==> config.mk <==
export PLATFORM = asap7
export DESIGN_NAME = mult_div_unit_flat
export DESIGN_NICKNAME = d
export VERILOG_FILES = /design/src/rtl/mult_div_unit_if.sv /design/src/rtl/mult_div_unit.sv /design/src/flat_wrapper.sv
export SDC_FILE = /design/constraint.sdc
export NUM_CORES = 1
export LEC_CHECK = 0
export ABC_AREA = 1
export BUFFER_PORTS_ARGS = -buffer_cell BUFx2_ASAP7_75t_R
export CAP_MARGIN = 20
export CORE_MARGIN = 1
export CORE_UTILIZATION = 53
export CORNER = BC
export DETAILED_ROUTE_END_ITERATION = 10
export HOLD_SLACK_MARGIN = 8.0
export PLACE_DENSITY = 0.73
export RECOVER_POWER = 100
export SETUP_SLACK_MARGIN = 30.0
export SLEW_MARGIN = 30
export SYNTH_ARGS = -nofsm -noshare
export SYNTH_HDL_FRONTEND = slang
export SYNTH_SLANG_ARGS = --single-unit
==> constraint.sdc <==
# times in ps, capacitances in fF
create_clock -name Clk -period 330 [get_ports Clk]
set_input_delay 66 -clock Clk [delete_from_list [all_inputs] [get_ports Clk]]
set_output_delay 66 -clock Clk [all_outputs]
set_load 5 [all_outputs]
==> src/rtl/mult_div_unit_if.sv <==
// Operation/result bundle between the EX-stage issue logic and mult_div_unit.
interface mult_div_unit_if #(parameter int WIDTH = 32);
   logic             Start;
   logic [1:0]       Op;
   logic [WIDTH-1:0] Operand_A;
   logic [WIDTH-1:0] Operand_B;
   logic             Flush;
   logic             Hi_Write;
   logic             Lo_Write;
   logic [WIDTH-1:0] Write_Data;
   logic [WIDTH-1:0] HI;
   logic [WIDTH-1:0] LO;
   logic             Busy;
   logic             Done;
   logic             Div_By_Zero;
   logic             Stall_Request;

   modport master (
      output Start, Op, Operand_A, Operand_B, Flush, Hi_Write, Lo_Write, Write_Data,
      input  HI, LO, Busy, Done, Div_By_Zero, Stall_Request
   );

   modport slave (
      input  Start, Op, Operand_A, Operand_B, Flush, Hi_Write, Lo_Write, Write_Data,
      output HI, LO, Busy, Done, Div_By_Zero, Stall_Request
   );
endinterface

==> src/rtl/mult_div_unit.sv <==
// Iterative MIPS32 MULT/MULTU/DIV/DIVU unit owning HI/LO; one shift step per cycle.
// Optional zero-operand early out is enabled by defining MULDIV_EARLY_OUT_EN.
module mult_div_unit #(
   parameter int WIDTH    = 32,
   parameter int CNT_BITS = 6
) (
   input  logic          Clk,
   input  logic          Reset,
   mult_div_unit_if.slave bus
);

   typedef enum logic [1:0] {S_IDLE, S_CALC, S_FIX, S_DONE} state_e;

   state_e                state_q, state_d;
   logic [CNT_BITS-1:0]   cnt_q, cnt_d;
   // Upper half: partial product / remainder; lower half: multiplier / quotient.
   logic [2*WIDTH-1:0]    prod_q, prod_d;
   logic [WIDTH-1:0]      addend_q, addend_d;
   logic                  is_div_q, is_div_d;
   logic                  neg_q, neg_d;
   logic                  neg_rem_q, neg_rem_d;
   logic                  dbz_q, dbz_d;
   logic                  busy_q, busy_d;
   logic [WIDTH-1:0]      hi_q, hi_d;
   logic [WIDTH-1:0]      lo_q, lo_d;

   logic                  op_signed, sign_a, sign_b, op_div;
   logic [WIDTH-1:0]      mag_a, mag_b;
   logic [WIDTH:0]        mul_sum, rem_sh, rem_diff;
   logic [2*WIDTH-1:0]    prod_fix;
   logic [WIDTH-1:0]      quo_fix, rem_fix;

   assign op_div    = bus.Op[1];
   assign op_signed = ~bus.Op[0];
   assign sign_a    = op_signed & bus.Operand_A[WIDTH-1];
   assign sign_b    = op_signed & bus.Operand_B[WIDTH-1];
   assign mag_a     = sign_a ? -bus.Operand_A : bus.Operand_A;
   assign mag_b     = sign_b ? -bus.Operand_B : bus.Operand_B;

   assign mul_sum  = {1'b0, prod_q[2*WIDTH-1:WIDTH]} + {1'b0, (prod_q[0] ? addend_q : '0)};
   assign rem_sh   = prod_q[2*WIDTH-1:WIDTH-1];
   assign rem_diff = rem_sh - {1'b0, addend_q};

   assign prod_fix = neg_q ? -prod_q : prod_q;
   assign quo_fix  = neg_q ? -prod_q[WIDTH-1:0] : prod_q[WIDTH-1:0];
   assign rem_fix  = neg_rem_q ? -prod_q[2*WIDTH-1:WIDTH] : prod_q[2*WIDTH-1:WIDTH];

   always_comb begin
      // NOTE: every next-state value gets a default first so no path infers a latch.
      state_d   = state_q;
      cnt_d     = cnt_q;
      prod_d    = prod_q;
      addend_d  = addend_q;
      is_div_d  = is_div_q;
      neg_d     = neg_q;
      neg_rem_d = neg_rem_q;
      dbz_d     = dbz_q;
      busy_d    = busy_q;
      hi_d      = hi_q;
      lo_d      = lo_q;

      if (bus.Flush) begin
         state_d = S_IDLE;
         busy_d  = 1'b0;
      end else begin
         unique case (state_q)
            S_IDLE: begin
               if (bus.Hi_Write) hi_d = bus.Write_Data;
               if (bus.Lo_Write) lo_d = bus.Write_Data;
               if (bus.Start) begin
                  is_div_d  = op_div;
                  neg_d     = sign_a ^ sign_b;
                  neg_rem_d = sign_a;
                  dbz_d     = op_div & (bus.Operand_B == '0);
                  prod_d    = {{WIDTH{1'b0}}, (op_div ? mag_a : mag_b)};
                  addend_d  = op_div ? mag_b : mag_a;
                  cnt_d     = CNT_BITS'(WIDTH - 1);
                  busy_d    = 1'b1;
                  state_d   = S_CALC;
`ifdef MULDIV_EARLY_OUT_EN
                  // A zeroed accumulator makes FIX produce the zero result (and the
                  // divide-by-zero override) while keeping the two-cycle latency.
                  if ((bus.Operand_A == '0) || (!op_div && (bus.Operand_B == '0))) begin
                     prod_d  = '0;
                     state_d = S_FIX;
                  end
`endif
               end
            end
            S_CALC: begin
               if (is_div_q) begin
                  if (!rem_diff[WIDTH]) prod_d = {rem_diff[WIDTH-1:0], prod_q[WIDTH-2:0], 1'b1};
                  else                  prod_d = {rem_sh[WIDTH-1:0],   prod_q[WIDTH-2:0], 1'b0};
               end else begin
                  prod_d = {mul_sum, prod_q[WIDTH-1:1]};
               end
               cnt_d = cnt_q - 1'b1;
               if (cnt_q == '0) state_d = S_FIX;
            end
            S_FIX: begin
               if (is_div_q) begin
                  hi_d = rem_fix;
                  lo_d = dbz_q ? '1 : quo_fix;
               end else begin
                  hi_d = prod_fix[2*WIDTH-1:WIDTH];
                  lo_d = prod_fix[WIDTH-1:0];
               end
               busy_d  = 1'b0;
               state_d = S_DONE;
            end
            S_DONE:  state_d = S_IDLE;
            default: state_d = S_IDLE;
         endcase
      end
   end

   always_ff @(posedge Clk) begin
      // NOTE: sequential state uses non-blocking assignments only.
      if (Reset) begin
         state_q   <= S_IDLE;
         cnt_q     <= '0;
         prod_q    <= '0;
         addend_q  <= '0;
         is_div_q  <= 1'b0;
         neg_q     <= 1'b0;
         neg_rem_q <= 1'b0;
         dbz_q     <= 1'b0;
         busy_q    <= 1'b0;
         hi_q      <= '0;
         lo_q      <= '0;
      end else begin
         state_q   <= state_d;
         cnt_q     <= cnt_d;
         prod_q    <= prod_d;
         addend_q  <= addend_d;
         is_div_q  <= is_div_d;
         neg_q     <= neg_d;
         neg_rem_q <= neg_rem_d;
         dbz_q     <= dbz_d;
         busy_q    <= busy_d;
         hi_q      <= hi_d;
         lo_q      <= lo_d;
      end
   end

   assign bus.HI            = hi_q;
   assign bus.LO            = lo_q;
   assign bus.Busy          = busy_q;
   assign bus.Done          = (state_q == S_DONE);
   assign bus.Div_By_Zero   = (state_q == S_DONE) & dbz_q;
   assign bus.Stall_Request = busy_q | (bus.Start & (state_q == S_IDLE));

endmodule

==> src/flat_wrapper.sv <==
// flat-port wrapper written by rule: the top's interface ports become plain ports
module mult_div_unit_flat 
#(
   parameter int WIDTH    = 32,
   parameter int CNT_BITS = 6
)
  (Clk, Reset, bus_Start, bus_Op, bus_Operand_A, bus_Operand_B, bus_Flush, bus_Hi_Write, bus_Lo_Write, bus_Write_Data, bus_HI, bus_LO, bus_Busy, bus_Done, bus_Div_By_Zero, bus_Stall_Request);
  mult_div_unit_if #(.WIDTH(WIDTH)) bus_i ();
  input  logic Clk;
  input  logic Reset;
  input wire logic [$bits(bus_i.Start)-1:0] bus_Start;
  input wire logic [$bits(bus_i.Op)-1:0] bus_Op;
  input wire logic [$bits(bus_i.Operand_A)-1:0] bus_Operand_A;
  input wire logic [$bits(bus_i.Operand_B)-1:0] bus_Operand_B;
  input wire logic [$bits(bus_i.Flush)-1:0] bus_Flush;
  input wire logic [$bits(bus_i.Hi_Write)-1:0] bus_Hi_Write;
  input wire logic [$bits(bus_i.Lo_Write)-1:0] bus_Lo_Write;
  input wire logic [$bits(bus_i.Write_Data)-1:0] bus_Write_Data;
  output wire logic [$bits(bus_i.HI)-1:0] bus_HI;
  output wire logic [$bits(bus_i.LO)-1:0] bus_LO;
  output wire logic [$bits(bus_i.Busy)-1:0] bus_Busy;
  output wire logic [$bits(bus_i.Done)-1:0] bus_Done;
  output wire logic [$bits(bus_i.Div_By_Zero)-1:0] bus_Div_By_Zero;
  output wire logic [$bits(bus_i.Stall_Request)-1:0] bus_Stall_Request;
  assign bus_i.Start = bus_Start;
  assign bus_i.Op = bus_Op;
  assign bus_i.Operand_A = bus_Operand_A;
  assign bus_i.Operand_B = bus_Operand_B;
  assign bus_i.Flush = bus_Flush;
  assign bus_i.Hi_Write = bus_Hi_Write;
  assign bus_i.Lo_Write = bus_Lo_Write;
  assign bus_i.Write_Data = bus_Write_Data;
  assign bus_HI = bus_i.HI;
  assign bus_LO = bus_i.LO;
  assign bus_Busy = bus_i.Busy;
  assign bus_Done = bus_i.Done;
  assign bus_Div_By_Zero = bus_i.Div_By_Zero;
  assign bus_Stall_Request = bus_i.Stall_Request;
  mult_div_unit #(.WIDTH(WIDTH), .CNT_BITS(CNT_BITS)) u_core (.Clk(Clk), .Reset(Reset), .bus(bus_i));
endmodule
==> asap7_excerpts/config.mk <==
# From asap7/config.mk (excerpt)
# A value set with ?= is a default, which the design's own settings replace.
export DONT_USE_CELLS          = *x1p*_ASAP7* *xp*_ASAP7*
export DONT_USE_CELLS          += SDF* ICG*
export PLACE_DENSITY ?= 0.60
export MIN_ROUTING_LAYER       ?= M2
export MIN_CLK_ROUTING_LAYER   ?= M4
export MAX_ROUTING_LAYER       ?= M7
==> asap7_excerpts/tech.lef <==
# From asap7/lef/asap7_tech_1x_201209.lef (excerpt)
LAYER M2
  TYPE ROUTING ;
  DIRECTION HORIZONTAL ;
  WIDTH 0.018 ;
  PITCH 0.045 0.036 ;
END M2
LAYER M3
  TYPE ROUTING ;
  DIRECTION VERTICAL ;
  PITCH 0.036 ;
  WIDTH 0.018 ;
END M3
LAYER M4
  TYPE ROUTING ;
  DIRECTION HORIZONTAL ;
  PITCH 0.048 ;
  WIDTH 0.024 ;
END M4
LAYER M5
  TYPE ROUTING ;
  DIRECTION VERTICAL ;
  PITCH 0.048 ;
  WIDTH 0.024 ;
END M5
LAYER M6
  TYPE ROUTING ;
  DIRECTION HORIZONTAL ;
  PITCH 0.064 ;
  WIDTH 0.032 ;
END M6
LAYER M7
  TYPE ROUTING ;
  DIRECTION VERTICAL ;
  PITCH 0.064 ;
  WIDTH 0.032 ;
  TYPE ROUTING ;
  DIRECTION VERTICAL ;
END M7
# From asap7/lef/asap7sc7p5t_28_R_1x_220121a.lef (excerpt)
SITE asap7sc7p5t
  CLASS CORE ;
  SIZE 0.054 BY 0.270 ;
END asap7sc7p5t
==> asap7_excerpts/setRC.tcl <==
# From asap7/setRC.tcl (excerpt)
# kohm/um and fF/um, for estimates until the routed wires are extracted.
set_layer_rc -layer M2 -resistance 4.62311E-02 -capacitance 1.84542E-01
set_layer_rc -layer M3 -resistance 3.63251E-02 -capacitance 1.53955E-01
set_layer_rc -layer M4 -resistance 2.03083E-02 -capacitance 1.89434E-01
set_layer_rc -layer M5 -resistance 1.93005E-02 -capacitance 1.71593E-01
set_layer_rc -layer M6 -resistance 1.18619E-02 -capacitance 1.76146E-01
set_layer_rc -layer M7 -resistance 1.25311E-02 -capacitance 1.47030E-01
set_wire_rc -signal -resistance 3.23151E-02 -capacitance 1.73323E-01
set_wire_rc -clock -resistance 5.13971E-02 -capacitance 1.44549E-01
==> asap7_excerpts/cells.lib <==
/* Parts of the Liberty data used for synthesis and timing (excerpt, values as in the source).
   Cells: for some kinds of gate, the type with the most instances after synthesis (run 1). Some
   cells of the worst setup path after synthesis (run 1) are included. Delay tables are given for
   some arcs of that path, cut to the rows and columns near its slews and loads. Where several
   tables fit an arc's edges, the slowest sets its delay; tables that set no delay on this path are
   left out. All files have the units and conditions of the first. Everything else is left out. */
/* asap7/lib/NLDM/asap7sc7p5t_AO_RVT_FF_nldm_211120.lib.gz */
library (asap7sc7p5t_AO_RVT_FF_nldm_211120) {
  delay_model : table_lookup;
  capacitive_load_unit (1,ff);
  leakage_power_unit : "1pW";
  time_unit : "1ps";
  voltage_unit : "1V";
  nom_temperature : 0;
  nom_voltage : 0.77;
  operating_conditions (PVT_0P77V_0C) {
    process : 1;
    temperature : 0;
    voltage : 0.77;
  }
  lu_table_template (delay_template_7x7_x1) {
    variable_1 : input_net_transition;
    variable_2 : total_output_net_capacitance;
  }
  cell (AOI21x1_ASAP7_75t_R) {
    area : 0.11664;
    leakage_power () {
      value : 80.7926;
    }
    pin (Y) {
      direction : output;
      function : "(!A1 * !B) + (!A2 * !B)";
      timing () {
        related_pin : "A1";
        timing_sense : negative_unate;
        timing_type : combinational;
        cell_rise (delay_template_7x7_x1) {
          index_1 ("10, 20");
          index_2 ("0.72, 1.44, 2.88");
          values ( \
            "8.06032, 10.0689, 13.8955", \
            "9.52115, 11.8893, 16.1288" \
          );
        }
      }
    }
    pin (A1) {
      direction : input;
      capacitance : 1.23979;
      rise_capacitance : 1.22328;
      fall_capacitance : 1.23979;
    }
    pin (A2) {
      direction : input;
      capacitance : 1.08977;
      rise_capacitance : 1.08884;
      fall_capacitance : 1.08977;
    }
    pin (B) {
      direction : input;
      capacitance : 1.24162;
      rise_capacitance : 1.24162;
      fall_capacitance : 1.23913;
    }
  }
}
/* asap7/lib/NLDM/asap7sc7p5t_INVBUF_RVT_FF_nldm_220122.lib.gz */
library (asap7sc7p5t_INVBUF_RVT_FF_nldm_211120) {
  lu_table_template (delay_template_7x7_x1) {
    variable_1 : input_net_transition;
    variable_2 : total_output_net_capacitance;
  }
  cell (BUFx2_ASAP7_75t_R) {
    area : 0.0729;
    pin (Y) {
      direction : output;
      function : "A";
      timing () {
        related_pin : "A";
        timing_sense : positive_unate;
        timing_type : combinational;
        cell_fall (delay_template_7x7_x1) {
          index_1 ("10, 20");
          index_2 ("5.76, 11.52");
          values ( \
            "21.0313, 27.9712", \
            "24.1683, 31.066" \
          );
        }
      }
    }
    pin (A) {
      direction : input;
      capacitance : 0.577042;
      rise_capacitance : 0.577042;
      fall_capacitance : 0.576706;
    }
  }
  cell (INVx1_ASAP7_75t_R) {
    area : 0.04374;
    leakage_power () {
      value : 32.6162;
    }
    pin (Y) {
      direction : output;
      function : "!A";
      timing () {
        related_pin : "A";
        timing_sense : negative_unate;
        timing_type : combinational;
        cell_rise (delay_template_7x7_x1) {
          index_1 ("20, 40");
          index_2 ("2.88, 5.76, 11.52");
          values ( \
            "16.0743, 23.6779, 38.7117", \
            "21.4407, 30.6086, 45.8807" \
          );
        }
      }
    }
    pin (A) {
      direction : input;
      capacitance : 0.683716;
      rise_capacitance : 0.683678;
      fall_capacitance : 0.683716;
    }
  }
}
/* asap7/lib/NLDM/asap7sc7p5t_OA_RVT_FF_nldm_211120.lib.gz */
library (asap7sc7p5t_OA_RVT_FF_nldm_211120) {
  lu_table_template (delay_template_7x7_x1) {
    variable_1 : input_net_transition;
    variable_2 : total_output_net_capacitance;
  }
  cell (OAI21x1_ASAP7_75t_R) {
    area : 0.11664;
    leakage_power () {
      value : 91.5746;
    }
    pin (Y) {
      direction : output;
      function : "(!A1 * !A2) + (!B)";
      timing () {
        related_pin : "A2";
        timing_sense : negative_unate;
        timing_type : combinational;
        cell_fall (delay_template_7x7_x1) {
          index_1 ("10, 20, 40");
          index_2 ("0.72, 1.44, 2.88");
          values ( \
            "7.03989, 8.62288, 11.5487", \
            "8.36556, 10.1542, 13.3661", \
            "10.1684, 12.3779, 16.1787" \
          );
        }
      }
    }
    pin (A1) {
      direction : input;
      capacitance : 1.23921;
      rise_capacitance : 1.23921;
      fall_capacitance : 1.22492;
    }
    pin (A2) {
      direction : input;
      capacitance : 1.07892;
      rise_capacitance : 1.07761;
      fall_capacitance : 1.07892;
    }
    pin (B) {
      direction : input;
      capacitance : 1.37889;
      rise_capacitance : 1.37827;
      fall_capacitance : 1.37889;
    }
  }
}
/* asap7/lib/NLDM/asap7sc7p5t_SIMPLE_RVT_FF_nldm_211120.lib.gz */
library (asap7sc7p5t_SIMPLE_RVT_FF_nldm_250407) {
  lu_table_template (delay_template_7x7) {
    variable_1 : input_net_transition;
    variable_2 : total_output_net_capacitance;
  }
  cell (FAx1_ASAP7_75t_R) {
    area : 0.20412;
    pin (CON) {
      direction : output;
      function : "(!A * !B) + (!A * !CI) + (!B * !CI)";
      timing () {
        related_pin : "CI";
        timing_sense : negative_unate;
        timing_type : combinational;
        when : "(!A * B)";
        cell_rise (delay_template_7x7) {
          index_1 ("20, 40");
          index_2 ("2.88, 5.76");
          values ( \
            "29.5052, 44.5427", \
            "35.8551, 50.8996" \
          );
        }
      }
    }
    pin (SN) {
      direction : output;
      function : "(A * B * !CI) + (A * !B * CI) + (!A * B * CI) + (!A * !B * !CI)";
    }
    pin (A) {
      direction : input;
      capacitance : 2.04328;
      rise_capacitance : 2.04328;
      fall_capacitance : 2.0414;
    }
    pin (B) {
      direction : input;
      capacitance : 2.24198;
      rise_capacitance : 2.23871;
      fall_capacitance : 2.24198;
    }
    pin (CI) {
      direction : input;
      capacitance : 1.65129;
      rise_capacitance : 1.64904;
      fall_capacitance : 1.65129;
    }
  }
  cell (NAND2x1_ASAP7_75t_R) {
    area : 0.08748;
    cell_leakage_power : 73.0228;
    leakage_power () {
      value : 73.0228;
    }
    pin (Y) {
      direction : output;
      function : "(!A) + (!B)";
    }
    pin (A) {
      direction : input;
      capacitance : 1.07898;
      rise_capacitance : 1.07898;
      fall_capacitance : 1.04531;
    }
    pin (B) {
      direction : input;
      capacitance : 1.08055;
      rise_capacitance : 1.07894;
      fall_capacitance : 1.08055;
    }
  }
  cell (NOR2x1_ASAP7_75t_R) {
    area : 0.08748;
    cell_leakage_power : 45.8729;
    leakage_power () {
      value : 45.8729;
    }
    pin (Y) {
      direction : output;
      function : "(!A * !B)";
    }
    pin (A) {
      direction : input;
      capacitance : 1.08944;
      rise_capacitance : 1.05275;
      fall_capacitance : 1.08944;
    }
    pin (B) {
      direction : input;
      capacitance : 1.10419;
      rise_capacitance : 1.10419;
      fall_capacitance : 1.10223;
    }
  }
}
/* asap7/lib/NLDM/asap7sc7p5t_SEQ_RVT_FF_nldm_220123.lib */
library (asap7sc7p5t_SEQ_RVT_FF_nldm_220123) {
  lu_table_template (delay_template_7x7) {
    variable_1 : input_net_transition;
    variable_2 : total_output_net_capacitance;
  }
  cell (DFFHQNx1_ASAP7_75t_R) {
    area : 0.2916;
    pin (QN) {
      direction : output;
      function : "IQN";
      timing () {
        related_pin : "CLK";
        timing_sense : non_unate;
        timing_type : rising_edge;
        cell_fall (delay_template_7x7) {
          index_1 ("5, 10");
          index_2 ("0.72, 1.44");
          values ( \
            "32.221, 35.789", \
            "33.746, 37.3171" \
          );
        }
      }
    }
    pin (CLK) {
      direction : input;
      capacitance : 0.52201;
      rise_capacitance : 0.517449;
      fall_capacitance : 0.52201;
    }
    pin (D) {
      direction : input;
      capacitance : 0.62135;
      rise_capacitance : 0.62135;
      fall_capacitance : 0.619256;
    }
    ff (IQN,IQNN) {
      clocked_on : "CLK";
      next_state : "!D";
    }
  }
}
# ---- Word level (Yosys, flattened, before mapping)
# Cells that the tools add are included.
dict set report word_totals {
  reg_bits 173
  latchBits 0
  ramBits 0
  mem_bits_ro 0
  inputBits 104
  output_inout_bits 68
  elab_cells 73
  mem_count 0
}
dict set report op_classes {
  n_addsub 8
  n_mul 0
  n_div 0
  magnitude_cmp 0
  n_eq_ne 7
  shifts 0
  mux 26
  bitwise_logic 9
  reduce_logical 12
}
# op n
set ops {}
lappend ops {{two-way mux 32 bit} 12}
lappend ops {{two-way mux 64 bit} 4}
lappend ops {{negation 32 bit} 4}
lappend ops {{one-hot mux 32 bit (2 select lines)} 2}
lappend ops {{one-hot mux 64 bit (2 select lines)} 1}
lappend ops {{negation 64 bit} 1}
lappend ops {{adder 32 x 32 -> 33 bit} 1}
lappend ops {{subtractor 33 x 32 -> 33 bit} 1}
lappend ops {{zero test 32 bit} 1}
lappend ops {{one-hot mux 6 bit (2 select lines)} 1}
lappend ops {{AND reduction 3 bit} 4}
lappend ops {{one-hot mux 2 bit (4 select lines)} 1}
lappend ops {{zero test 6 bit} 1}
lappend ops {{two-way mux 6 bit} 1}
lappend ops {{!= test 2 bit, second input constant} 3}
lappend ops {{subtractor 6 x 1 -> 6 bit, second input constant} 1}
lappend ops {{bitwise AND 1 bit} 5}
lappend ops {{== test 2 bit, second input constant} 2}
lappend ops {{two-way mux 2 bit} 2}
lappend ops {{AND reduction 2 bit} 2}
lappend ops {{nonzero test 2 bit} 2}
lappend ops {{== test 2 x 1 -> 1 bit, second input constant} 1}
lappend ops {{zero test 2 bit} 1}
lappend ops {{!= test 2 x 1 -> 1 bit, second input constant} 1}
lappend ops {{6 further kinds} 7}

# ---- Longest topological paths before layout
# Gate-level depths: netlist (run 1).
dict set report logic_depth {
  word_depth 6
  depth_mapped 17
}

# ---- Worst setup path before layout (run 1)
# No wires, ideal clock.
dict set report synth_timing {
  kind {reg-to-reg}
  start {reg u_core.prod_q[31]}
  end {reg u_core.prod_q[53]}
  setup_ps 13.9
  t_arrival_ps 291.2
  slack_ps 24.9
  stages_incl_launch_ff 18
  period_less_slack_ps 305.1
  cell_sequence {DFFHQNx1 > BUFx2 > INVx1 > NOR2x1 > FAx1 > INVx1 > NOR2x1 > OAI21x1 > OAI21x1 > NAND2x1 > AOI21x1 > OAI21x1 > NAND2x2 > BUFx6f > NOR2x1 > NOR2x1 > OAI21x1 > AOI21x1}
}
dict set report synth_via {
  elab_chain_len 4
}
# item line
set synth_lines {}
lappend synth_lines {{start, declared} mult_div_unit.sv:17} ;# logic [2*WIDTH-1:0] prod_q, prod_d;
lappend synth_lines {{start signal, assigned} mult_div_unit.sv:134} ;# prod_q <= prod_d;
lappend synth_lines {{subtractor 33 x 32 -> 33 bit} mult_div_unit.sv:42} ;# assign rem_diff = rem_sh - {1'b0, addend_q};
lappend synth_lines {{two-way mux 64 bit} mult_div_unit.sv:92} ;# if (!rem_diff[WIDTH]) prod_d = {rem_diff[WIDTH-1:0], prod_q[WIDTH-2:0], 1'b1};
lappend synth_lines {{two-way mux 64 bit} mult_div_unit.sv:91} ;# if (is_div_q) begin
lappend synth_lines {{one-hot mux 64 bit (2 select lines)} mult_div_unit.sv:66} ;# unique case (state_q)
# No other way between the ends.
# A chain may end at the register's enable or synchronous reset.

# ---- Worst setup path in the final report (run 1)
dict set report layout_timing {
  start {reg u_core.prod_q[31]}
  end {reg u_core.prod_q[48]}
}
# The elaborated chain is that of the path after synthesis.

# ---- The excerpt's cells in the synthesized netlist (run 1)
# cell_type n total_area_um2
set synth_cell_usage {}
lappend synth_cell_usage {INVx1 442 19.333}
lappend synth_cell_usage {NAND2x1 333 29.131}
lappend synth_cell_usage {NOR2x1 304 26.594}
lappend synth_cell_usage {AOI21x1 298 34.759}
lappend synth_cell_usage {OAI21x1 236 27.527}
lappend synth_cell_usage {DFFHQNx1 173 50.447}
lappend synth_cell_usage {BUFx2 139 10.133}
lappend synth_cell_usage {FAx1 2 0.408}
lappend synth_cell_usage {{other types (34)} 1072 118.681}
lappend synth_cell_usage {{all cells} 2999 317.013}

# ---- Slew, load and delay along the worst setup path after synthesis (run 1)
# No wires, ideal clock.
dict set report synth_launch {
  kind {reg-to-reg}
  launch_clk_at_ps 0.0
}
# cell_type pins edge_in_out input_transition_ps output_load_fF cell_delay_ps
set synth_path_arcs {}
lappend synth_path_arcs {DFFHQNx1 {CLK to QN} {rise to fall} 0.0 0.58 30.0}
lappend synth_path_arcs {BUFx2 {A to Y} {fall to fall} 12.0 6.94 23.1}
lappend synth_path_arcs {INVx1 {A to Y} {fall to rise} 20.1 3.97 19.0}
lappend synth_path_arcs {NOR2x1 {B to Y} {rise to fall} 27.3 2.29 15.3}
lappend synth_path_arcs {FAx1 {CI to CON} {fall to rise} 21.8 3.10 31.2}
lappend synth_path_arcs {INVx1 {A to Y} {rise to fall} 53.7 2.16 17.4}
lappend synth_path_arcs {NOR2x1 {A to Y} {fall to rise} 22.0 1.08 11.1}
lappend synth_path_arcs {OAI21x1 {A2 to Y} {rise to fall} 12.1 1.08 8.1}
lappend synth_path_arcs {OAI21x1 {A2 to Y} {fall to rise} 13.3 3.09 15.7}
lappend synth_path_arcs {NAND2x1 {B to Y} {rise to fall} 24.1 1.24 9.7}
lappend synth_path_arcs {AOI21x1 {A1 to Y} {fall to rise} 12.6 2.16 12.5}
lappend synth_path_arcs {OAI21x1 {A2 to Y} {rise to fall} 18.8 2.67 12.7}
lappend synth_path_arcs {NAND2x2 {A to Y} {fall to rise} 18.2 10.90 25.1}
lappend synth_path_arcs {BUFx6f {A to Y} {rise to rise} 38.7 10.94 23.0}
lappend synth_path_arcs {NOR2x1 {B to Y} {rise to fall} 15.1 1.09 9.2}
lappend synth_path_arcs {NOR2x1 {A to Y} {fall to rise} 18.0 1.08 10.5}
lappend synth_path_arcs {OAI21x1 {A2 to Y} {rise to fall} 12.0 1.09 8.1}
lappend synth_path_arcs {AOI21x1 {A2 to Y} {fall to rise} 15.9 0.62 9.5}
dict set report synth_capture {
  t_arrival_ps 291.2
  required_ps 316.1
  slack_ps 24.9
}

==> impl_results.md, run 1 <==
* Result of the run: finished, final reports clean
* Grt peak-use layer: M2
* Die ar. at 700 sq um
* Slew @ Worst Pin at 273 ps
* Count of max-cap constraint violations at 0
* Area of the placeable core at 593 sq um
* Required time worst endpoint at 375 ps
* Post-DP HPWL at 7700 microns
* Critical path capture point type: flop
* Sequential area share after synthesis at 15.9%
* Post-layout net count at 3279
* Number of synthesis warnings at 1
* Number of distinct library cells after synthesis at 42
* Fraction of M3 tracks used by global routing at 30.5%
* TritonCTS sink count at 173
* Static leakage at 239 nW
* Clock skew after layout at 38.0 ps
* Worst max-slew margin expressed relative to the limit at 14.7%
* Input/output buffers at 171
* Class of the tightest hold or removal check: in -> reg
* DP Area at 333 sq um
* Proportion of synthesized flip-flops having asynchronous set or reset at 0%
* Non-filler cells, final at 3366
* Critical path launch point type: flop
* Maximum number of pins on one net before global-route repair at 69
* Maximum net fanout on the critical path at 4
* Number of failing hold endpoints at the final stage at 0
* Drt total wl at 9250 microns
* Arrival time worst endpoint at 369 ps
* Worst skew pair latency at 86 ps
* Clock transition at the register clock pins on the worst setup and hold paths after CTS at 14 ps
* Area delta synth->final at 8.83%
* Initial standard-cell utilization of the core at 53.4%
* CP Class: reg -> reg
* Post-synth design cell area at 317 sq um
* Detailed router's first-iteration violation count at 490
* Global route total overflow at 0
* Power density over the cells at 9270 nW/um^2
* Maximum ir drop on the vdd rail at 0.00541 V
* GRT Util Overall at 15.6%
* M2 Track Usage GR at 36.7%
* Final worst hold slack at 5.49 ps
* CTS root buf: BUFx8
* Top area cells in the synthesized netlist: DFFHQNx1, AOI21x1, NAND2x1, OAI21x1, NOR2x1
* Flops & latches, synth at 173
* Detailed-routing iteration count for the pre-antenna-repair pass at 6
* Final routed DRC violation total at 0
* Vertical extent of the die at 26.5 microns
* Vias per inst at 8.10
* Wire length of the first global-routing pass at 13600 microns
* Number of antenna repair diodes at 0
* Remaining antenna violation count after routing at 0
* Fraction of layout cells with a size suffix above 1 at 27.1%
* Average cell area after synthesis at 0.106 sq um
* Vias in the first global route at 24.0k
* Longest Clk Path Bufs at 2
* Final period utilization at 98.0%
* Flip-flop cell with the highest count after synthesis: DFFHQNx1
* FMAX at 3090 MHz
* Weighted congestion reported at the end of routability-driven placement at 0.665
* Total via count in the routed design at 27.3k
* Post-synth top area share at 15.9%
* Instance count after placement with tap cells included at 3300
* Synthesized Nets at 3105
* Width of the die at 26.5 microns
* TritonCTS buffer count at 17
* Area leader, netlist: DFFHQNx1
* TritonCTS clock tree: done
* Non-Filler Cell Area, Final at 345 sq um
* Sum of negative setup slack at 0 ps
* Routing usage on M4 at 4.90%
* Setup repair after global routing missed its margin: yes
* IO Pins at 172
* H-tree levels at 4
* Max-slew violation total from the final report at 0
* Post-layout minimum cycle time at 323 ps
* Cells after synthesis at 2999
* Placement row count at 90
* WL per Instance at 2.75 microns
* Setup-failing EPs final at 0
## area by class of cell
cell class / count / area, sq um
inverters: 449 / 19.9
clock inverters: 12 / 2.97
flip-flops and latches: 173 / 50.7
multi-input cells: 2210 / 234
fillers: 3120 / 248
well taps: 180 / 5.25
repair buffers: 322 / 26.3
clock buffers: 20 / 5.85
## repair_timing
action / in CTS / in global routing
hold buffers: 0 / 8
hold endpoints to repair: 0 / 8
gates cloned: 2 / 0
setup buffers: 5 / 19
gates resized for setup: 10 / 20
pin swaps: 6 / 47
endpoints found under the setup margin: 34 / 34
## cell families after synthesis
group | count (synthesis) | share of synthesized area (%)
compound gates | 1098 | 37.8
xor+xnor | 140 | 7.11
fa+ha+maj | 4 | 0.212
buf+inv | 617 | 10.4
flops | 173 | 15.9
simple gates | 967 | 28.6
## critical path: stages, from the launching register on
cell	delay, ps
DFFHQNx1	41
INVx2	14
NOR2x2	12
FAx1	28
INVx1	18
NOR2x1	13
OAI21x1	9
OAI21x1	16
NAND2x1	9
AOI21x1	13
OAI21x1	15
BUFx4	28
NAND2x2	14
BUFx3	16
OAI21x1	7
NOR2x1	13
OAI21x1	9
AOI21x1	9
## per-layer routing
layer | vias to the layer above | share of wire (%) | wire length [microns]
M7 | - | 0 | 0
M6 | 0 | 0.097 | 9
M5 | 8 | 3.1 | 289
M4 | 240 | 15 | 1350
M3 | 2315 | 47 | 4350
M2 | 14500 | 35 | 3250
M1 | 10200 | - | -
## registers in the layout, indices dropped and copies added (netlist names), 2 cells and up
signal / count
u_core.bus.HI: 32
u_core.addend_q: 32
u_core.bus.LO: 32
u_core.state_q: 2
u_core.prod_q: 64
u_core.cnt_q: 6
## through the flow
step	setup WS, ps	power [mW]	utilization [%]
floorplan	31.7	1.97	-
global route	4.51	3.26	58.2
CTS	28.7	3.14	57.7
finish	6.71	3.20	58.2
detailed placement	18.9	2.18	56.1
global placement	22.5	2.17	56.1
## report_power, final
group / total [mW] / internal [mW] / switching (mW)
clock network: 0.996 / 0.574 / 0.423
logic: 1.28 / 0.527 / 0.755
registers: 0.918 / 0.857 / 0.0611
## synthesized netlist by cell type, types with 4 or more instances
cell type	number
NOR2x2	6
AOI221x1	24
NAND3x1	47
AO22x1	17
XOR2x2	94
INVx2	6
NAND2x1	333
DFFHQNx1	173
AO21x1	292
OR3x1	24
AND3x1	73
AND5x1	4
OA211x2	8
NOR3x1	10
XNOR2x2	39
OAI21x1	236
BUFx3	17
INVx1	442
BUFx6f	5
XNOR2x1	6
BUFx4f	4
AOI21x1	298
OR4x1	9
AND4x1	31
OAI22x1	7
OR2x2	12
AOI22x1	10
OA21x2	200
BUFx2	139
AND2x2	100
NOR2x1	304
NAND2x2	10
## final timing paths
kind	startpoint	end	slack (ps)	cells past startpoint
worst min register to register	u_core.prod_q[33]	u_core.bus.HI[1]	42	3
worst min-delay path	bus_Write_Data[30]	u_core.bus.HI[30]	5	4
worst max register to register	u_core.prod_q[31]	u_core.prod_q[48]	7	17
worst max-delay path	u_core.prod_q[31]	u_core.prod_q[48]	7	17
## cells in the final DEF, fill, tap and decap left out, drive strengths merged, types with 24 or more instances in the layout
cell type / netlist / routed
INV: 449 / 454
NAND2: 343 / 344
BUF: 168 / 342
NOR2: 310 / 310
AOI21: 298 / 298
AO21: 292 / 292
OAI21: 236 / 236
OA21: 200 / 200
DFFHQN: 173 / 173
AND2: 100 / 100
XOR2: 95 / 95
AND3: 73 / 73
NAND3: 48 / 48
XNOR2: 45 / 45
AND4: 31 / 31
OR3: 24 / 24
AOI221: 24 / 24
No activity file was read; power rests on OpenSTA's default activity.
==> run 2: changes to the inputs <==
Settings changed: PLACE_DENSITY 0.73 to 0.76.
Clock period 330 ps to 290 ps, I/O delays scaled along.
==> impl_results.md, run 2 (synthesis results as in run 1) <==
* Area of the placeable core at 593 sq um
* Worst Setup Slack, final at -5.58 ps
* Post-DP HPWL at 7770 microns
* Wire length on M2 at 3100 microns
* Startpoint of the lowest-slack hold path: bus_Write_Data[20]
* Worst r2r src: u_core.prod_q[0]
* Width of the die at 26.5 microns
* Worst skew pair latency at 68 ps
* Wire length of the first global-routing pass at 14100 microns
* H-tree levels at 4
* Maximum number of pins on one net before global-route repair at 69
* Cell count of the worst hold path at 3
* Fraction of layout cells with a size suffix above 1 at 32.5%
* Hold-critical path endpoint: u_core.bus.HI[20]
* Power density over the cells at 10300 nW/um^2
* Vias in the first global route at 25.2k
* Post-layout net count at 3425
* Clock transition at the register clock pins on the worst setup and hold paths after CTS at 12 ps
* Path depth of the worst reg2reg path at 16
* Remaining antenna violation count after routing at 0
* Most frequent standard cell in the layout excluding fill and tap cells: INVx1
* Filler cell count at 2939
* Maximum net fanout on the critical path at 9
* CTS root buf: BUFx8
* Failing checks: setup timing
* Post-layout minimum cycle time at 296 ps
* Static leakage at 262 nW
* WL per Instance at 2.71 microns
* DP Area at 339 sq um
* Critical path launch point type: flop
* Final cell utilization of the core at 61.2%
* Weighted congestion reported at the end of routability-driven placement at 0.682
* Count of max-cap constraint violations at 0
* Area delta synth->final at 14.4%
* Most used cells in the layout excluding fill and tap cells: INVx1, NAND2x1, AOI21x1, AO21x1, NOR2x1
* Detailed-routing iteration count for the pre-antenna-repair pass at 4
* Critical path capture point type: flop
* Final period utilization at 102%
* Placement row count at 90
* Detailed router's first-iteration violation count at 532
* Endpoint of the lowest-slack register-to-register path: u_core.prod_q[60]
* Maximum ir drop on the vdd rail at 0.00715 V
* Setup-failing EPs final at 22
* Arrival time worst endpoint at 344 ps
* Setup repair after global routing missed its margin: yes
* Initial standard-cell utilization of the core at 53.4%
* Result of the run: finished with violations
* Worst max-slew margin expressed relative to the limit at 16.3%
* Max-slew violation total from the final report at 0
* GRT Util Overall at 16.0%
* Final routed DRC violation total at 0
* Largest register by flop count: u_core.prod_q
* Die ar. at 700 sq um
* Class of the tightest hold or removal check: in -> reg
* Number of failing hold endpoints at the final stage at 0
* Number of antenna repair diodes at 0
* DR top layer: M7
* Non-Filler Cell Area, Final at 363 sq um
* Clock skew after layout at 12.9 ps
* Longest Clk Path Bufs at 2
* TritonCTS buffer count at 17
* CP Class: reg -> reg
* Register-to-Register Setup Slack at -6 ps
* Vertical extent of the die at 26.5 microns
* Vias per inst at 8.13
* Routed length on M4 at 1600 microns
* Max FFs per register at 64
* FMAX at 3380 MHz
* Sum of negative setup slack at -54.1 ps
* Slew @ Worst Pin at 268 ps
* Total via count in the routed design at 28.5k
* Required time worst endpoint at 339 ps
* Drt total wl at 9530 microns
* M3 WL at 4480 microns
* Global route total overflow at 0
* IO Pins at 172
* TritonCTS clock tree: done
* TritonCTS sink count at 173
* Input/output buffers at 171
* Final worst hold slack at 11.2 ps
[run 2: stage by stage]
stage               instances  total power [mW]  setup WS [ps]
floorplan                2999              2.25           4.73
global placement         3361              2.49          -1.68
detailed placement       3361              2.51          -7.71
CTS                      3473              3.67         0.0590
global route             3512              3.79          -16.4
finish                   3512              3.72          -5.58
[run 2: metal layers]
metal | GRT usage (%) | up-vias
M4 | 6.39 | 255
M7 | 0.159 | -
M5 | 4.18 | 10
M1 | - | 10500
M6 | 0 | 2
M2 | 36.6 | 15200
M3 | 31.0 | 2610
[run 2: final cells by class]
| class | count | area, sq um | share of cell area, % |
|---|---|---|---|
| Multi-Input combinational cell | 2209 | 237 | 65.4 |
| Sequential cell | 173 | 50.8 | 14.0 |
| Timing Repair Buffer | 469 | 40.2 | 11.1 |
| Inverter | 449 | 20.2 | 5.56 |
| Clock buffer | 17 | 5.31 | 1.46 |
| Tap cell | 180 | 5.25 | 1.45 |
| Clock inverter | 15 | 3.94 | 1.09 |
[run 2: repair_timing]
action / CTS / global route
endpoints found under the setup margin: 52 / 51
hold endpoints to repair: 0 / 2
setup buffers: 75 / 37
resized for setup: 81 / 43
cloned: 5 / 0
hold buffers: 0 / 2
pin swaps: 102 / 81
[run 2: power breakdown]
part | total (mW) | switching [mW] | internal (mW)
clock network | 1.11 | 0.521 | 0.593
registers | 1.03 | 0.0578 | 0.976
logic | 1.58 | 0.911 | 0.664
[run 2: worst max path at each step]
stage,start,endpoint,slack (ps)
5_1_grt,u_core.prod_q[31],u_core.prod_q[45],-16
6_report,u_core.prod_q[0],u_core.prod_q[60],-6
3_3_place_gp,u_core.prod_q[0],u_core.prod_q[60],-2
3_5_place_dp,u_core.prod_q[0],u_core.prod_q[60],-8
4_1_cts,u_core.prod_q[0],u_core.prod_q[62],0.06
2_1_floorplan,u_core.prod_q[31],u_core.prod_q[53],5
[run 2: worst max-delay path: stages, from the launching register on]
cell and delay (ps):
DFFHQNx1 44, BUFx6f 21, BUFx12f 19, NOR2x2 10
NOR2x1 12, INVx1 9, NAND2x1 15, NOR2x1 19
NAND2x1 21, NOR2x1 18, NAND2x1 15, INVx1 9
OAI21x1 8, NAND3x1 9, AOI21x1 14, OAI21x1 11
AOI21x1 10
==> run 3: changes to the inputs <==
Settings changed: REMOVE_ABC_BUFFERS set to 1.
==> impl_results.md, run 3 (synthesis results as in run 1) <==
* Result of the run: finished with violations
* Failing checks: setup timing
* Critical path launch point type: flop
* Slew @ Worst Pin at 178 ps
* Instance count after placement with tap cells included at 3388
* Width of the die at 26.5 microns
* Maximum number of pins on one net before global-route repair at 69
* GRT Util Overall at 15.3%
* Max-slew violation total from the final report at 0
* Number of failing hold endpoints at the final stage at 0
* TritonCTS buffer count at 17
* Maximum ir drop on the vdd rail at 0.00627 V
* CTS root buf: BUFx8
* IO Pins at 172
* Post-layout minimum cycle time at 298 ps
* Setup-failing EPs final at 29
* Power density over the cells at 10400 nW/um^2
* Worst skew pair latency at 68 ps
* Path depth of the worst reg2reg path at 15
* Vias in the first global route at 24.8k
* Placement row count at 90
* Post-layout net count at 3377
* Worst max-slew margin expressed relative to the limit at 44.2%
* Startpoint of the lowest-slack hold path: bus_Write_Data[0]
* Static leakage at 253 nW
* Most used cells in the layout excluding fill and tap cells: INVx1, NAND2x1, NOR2x1, AOI21x1, AO21x1
* Fraction of layout cells with a size suffix above 1 at 29.5%
* Post-DP HPWL at 7480 microns
* Critical path capture point type: flop
* Vertical extent of the die at 26.5 microns
* Number of antenna repair diodes at 0
* Register-to-Register Setup Slack at -8 ps
* Sum of negative setup slack at -110 ps
* Count of max-cap constraint violations at 0
* Largest register by flop count: u_core.prod_q
* Clock transition at the register clock pins on the worst setup and hold paths after CTS at 17 ps
* Vias per inst at 7.92
* FMAX at 3360 MHz
* Area of the placeable core at 593 sq um
* Maximum net fanout on the critical path at 10
* Initial standard-cell utilization of the core at 53.4%
* Worst Setup Slack, final at -7.58 ps
* Clock skew after layout at 14.1 ps
* Drt total wl at 9030 microns
* Class of the tightest hold or removal check: in -> reg
* TritonCTS clock tree: done
* TritonCTS sink count at 173
* Detailed router's first-iteration violation count at 521
* Required time worst endpoint at 335 ps
* Arrival time worst endpoint at 342 ps
* Weighted congestion reported at the end of routability-driven placement at 0.682
* Setup repair after global routing missed its margin: yes
* Total via count in the routed design at 27.4k
* Die ar. at 700 sq um
* H-tree levels at 4
* Area delta synth->final at 12.0%
* Global route total overflow at 0
* Wire length of the first global-routing pass at 13500 microns
* Hold-critical path endpoint: u_core.bus.HI[0]
* Most frequent standard cell in the layout excluding fill and tap cells: INVx1
* Final routed DRC violation total at 0
* CP Class: reg -> reg
* Final period utilization at 103%
* Non-filler cells, final at 3464
* Endpoint of the lowest-slack register-to-register path: u_core.prod_q[63]
* Cell count of the worst hold path at 3
* Longest Clk Path Bufs at 2
* Worst r2r src: u_core.addend_q[11]
* Max FFs per register at 64
* Setup WS pre-CTS at -2.21 ps
* Input/output buffers at 171
* Detailed-routing iteration count for the pre-antenna-repair pass at 4
* Remaining antenna violation count after routing at 0
* Final cell utilization of the core at 59.9%
* WL per Instance at 2.61 microns
[run 3: changes by cell type in the layout (fill, tap and decap cells not counted), sizes merged]
cell / previous run / this run
CKINVDC: 9 / 7
BUF: 486 / 440
[run 3: final cells by class]
type / instances / area [sq um]
clock buffers: 19 / 5.98
clock inverters: 13 / 3.13
fillers: 3043 / 238
inverters: 449 / 19.9
multi-input cells: 2209 / 234
flip-flops and latches: 173 / 50.7
well taps: 180 / 5.25
repair buffers: 421 / 35.8
[run 3: worst max-delay path: stages, from the launching register on]
cell,delay [ps]
DFFHQNx1,47
INVx1,27
NOR2x1,15
INVx1,12
OAI21x1,14
AOI21x1,15
OAI21x1,14
OAI21x1,19
BUFx6f,16
NAND3x2,8
NAND2x2,19
BUFx6f,20
OAI21x1,13
AOI21x1,11
NAND2x1,9
AOI21x1,9
[run 3: how the worst max path moves through the flow]
stage	startpoint	to	cells after the start	slack (ps)
floorplan	u_core.is_div_q	u_core.bus.HI[25]	9	-379
global placement	u_core.prod_q[0]	u_core.prod_q[60]	14	-0.7
detailed placement	u_core.prod_q[0]	u_core.prod_q[60]	14	-2
CTS	u_core.prod_q[0]	u_core.prod_q[60]	14	5
global route	u_core.prod_q[31]	u_core.prod_q[38]	16	-14
finish	u_core.addend_q[11]	u_core.prod_q[63]	15	-8
[run 3: power by group]
group / total, mW / switching (mW) / internal, mW
sequential: 1.04 / 0.0614 / 0.976
combinational: 1.50 / 0.870 / 0.632
clock: 1.15 / 0.497 / 0.656
total: 3.69 / 1.43 / 2.26
[run 3: through the flow]
| stage | hold slack [ps] | cell area [sq um] | power [mW] |
|---|---|---|---|
| finish | 15.5 | 355 | 3.69 |
| global route | 12.6 | 355 | 3.77 |
| CTS | 9.41 | 353 | 3.65 |
| detailed placement | 42.4 | 341 | 2.50 |
| global placement | 42.4 | 341 | 2.48 |
| floorplan | 40.3 | 304 | 2.21 |
[run 3: repair_timing]
action	in CTS	in global routing
resized for setup	34	13
setup buffers	23	14
pin swaps	26	48
setup endpoints to repair	56	53
gates cloned	0	2
hold endpoints to repair	3	2
hold buffers	3	2
[run 3: layer usage]
metal | GRT usage, % | vias up | wire length, microns
M7 | 0 | - | 0
M6 | 0 | 0 | 0
M5 | 4.74 | 0 | 418
M4 | 5.14 | 279 | 1300
M3 | 29.7 | 2157 | 4240
M2 | 35.0 | 14600 | 3060
M1 | - | 10400 | -
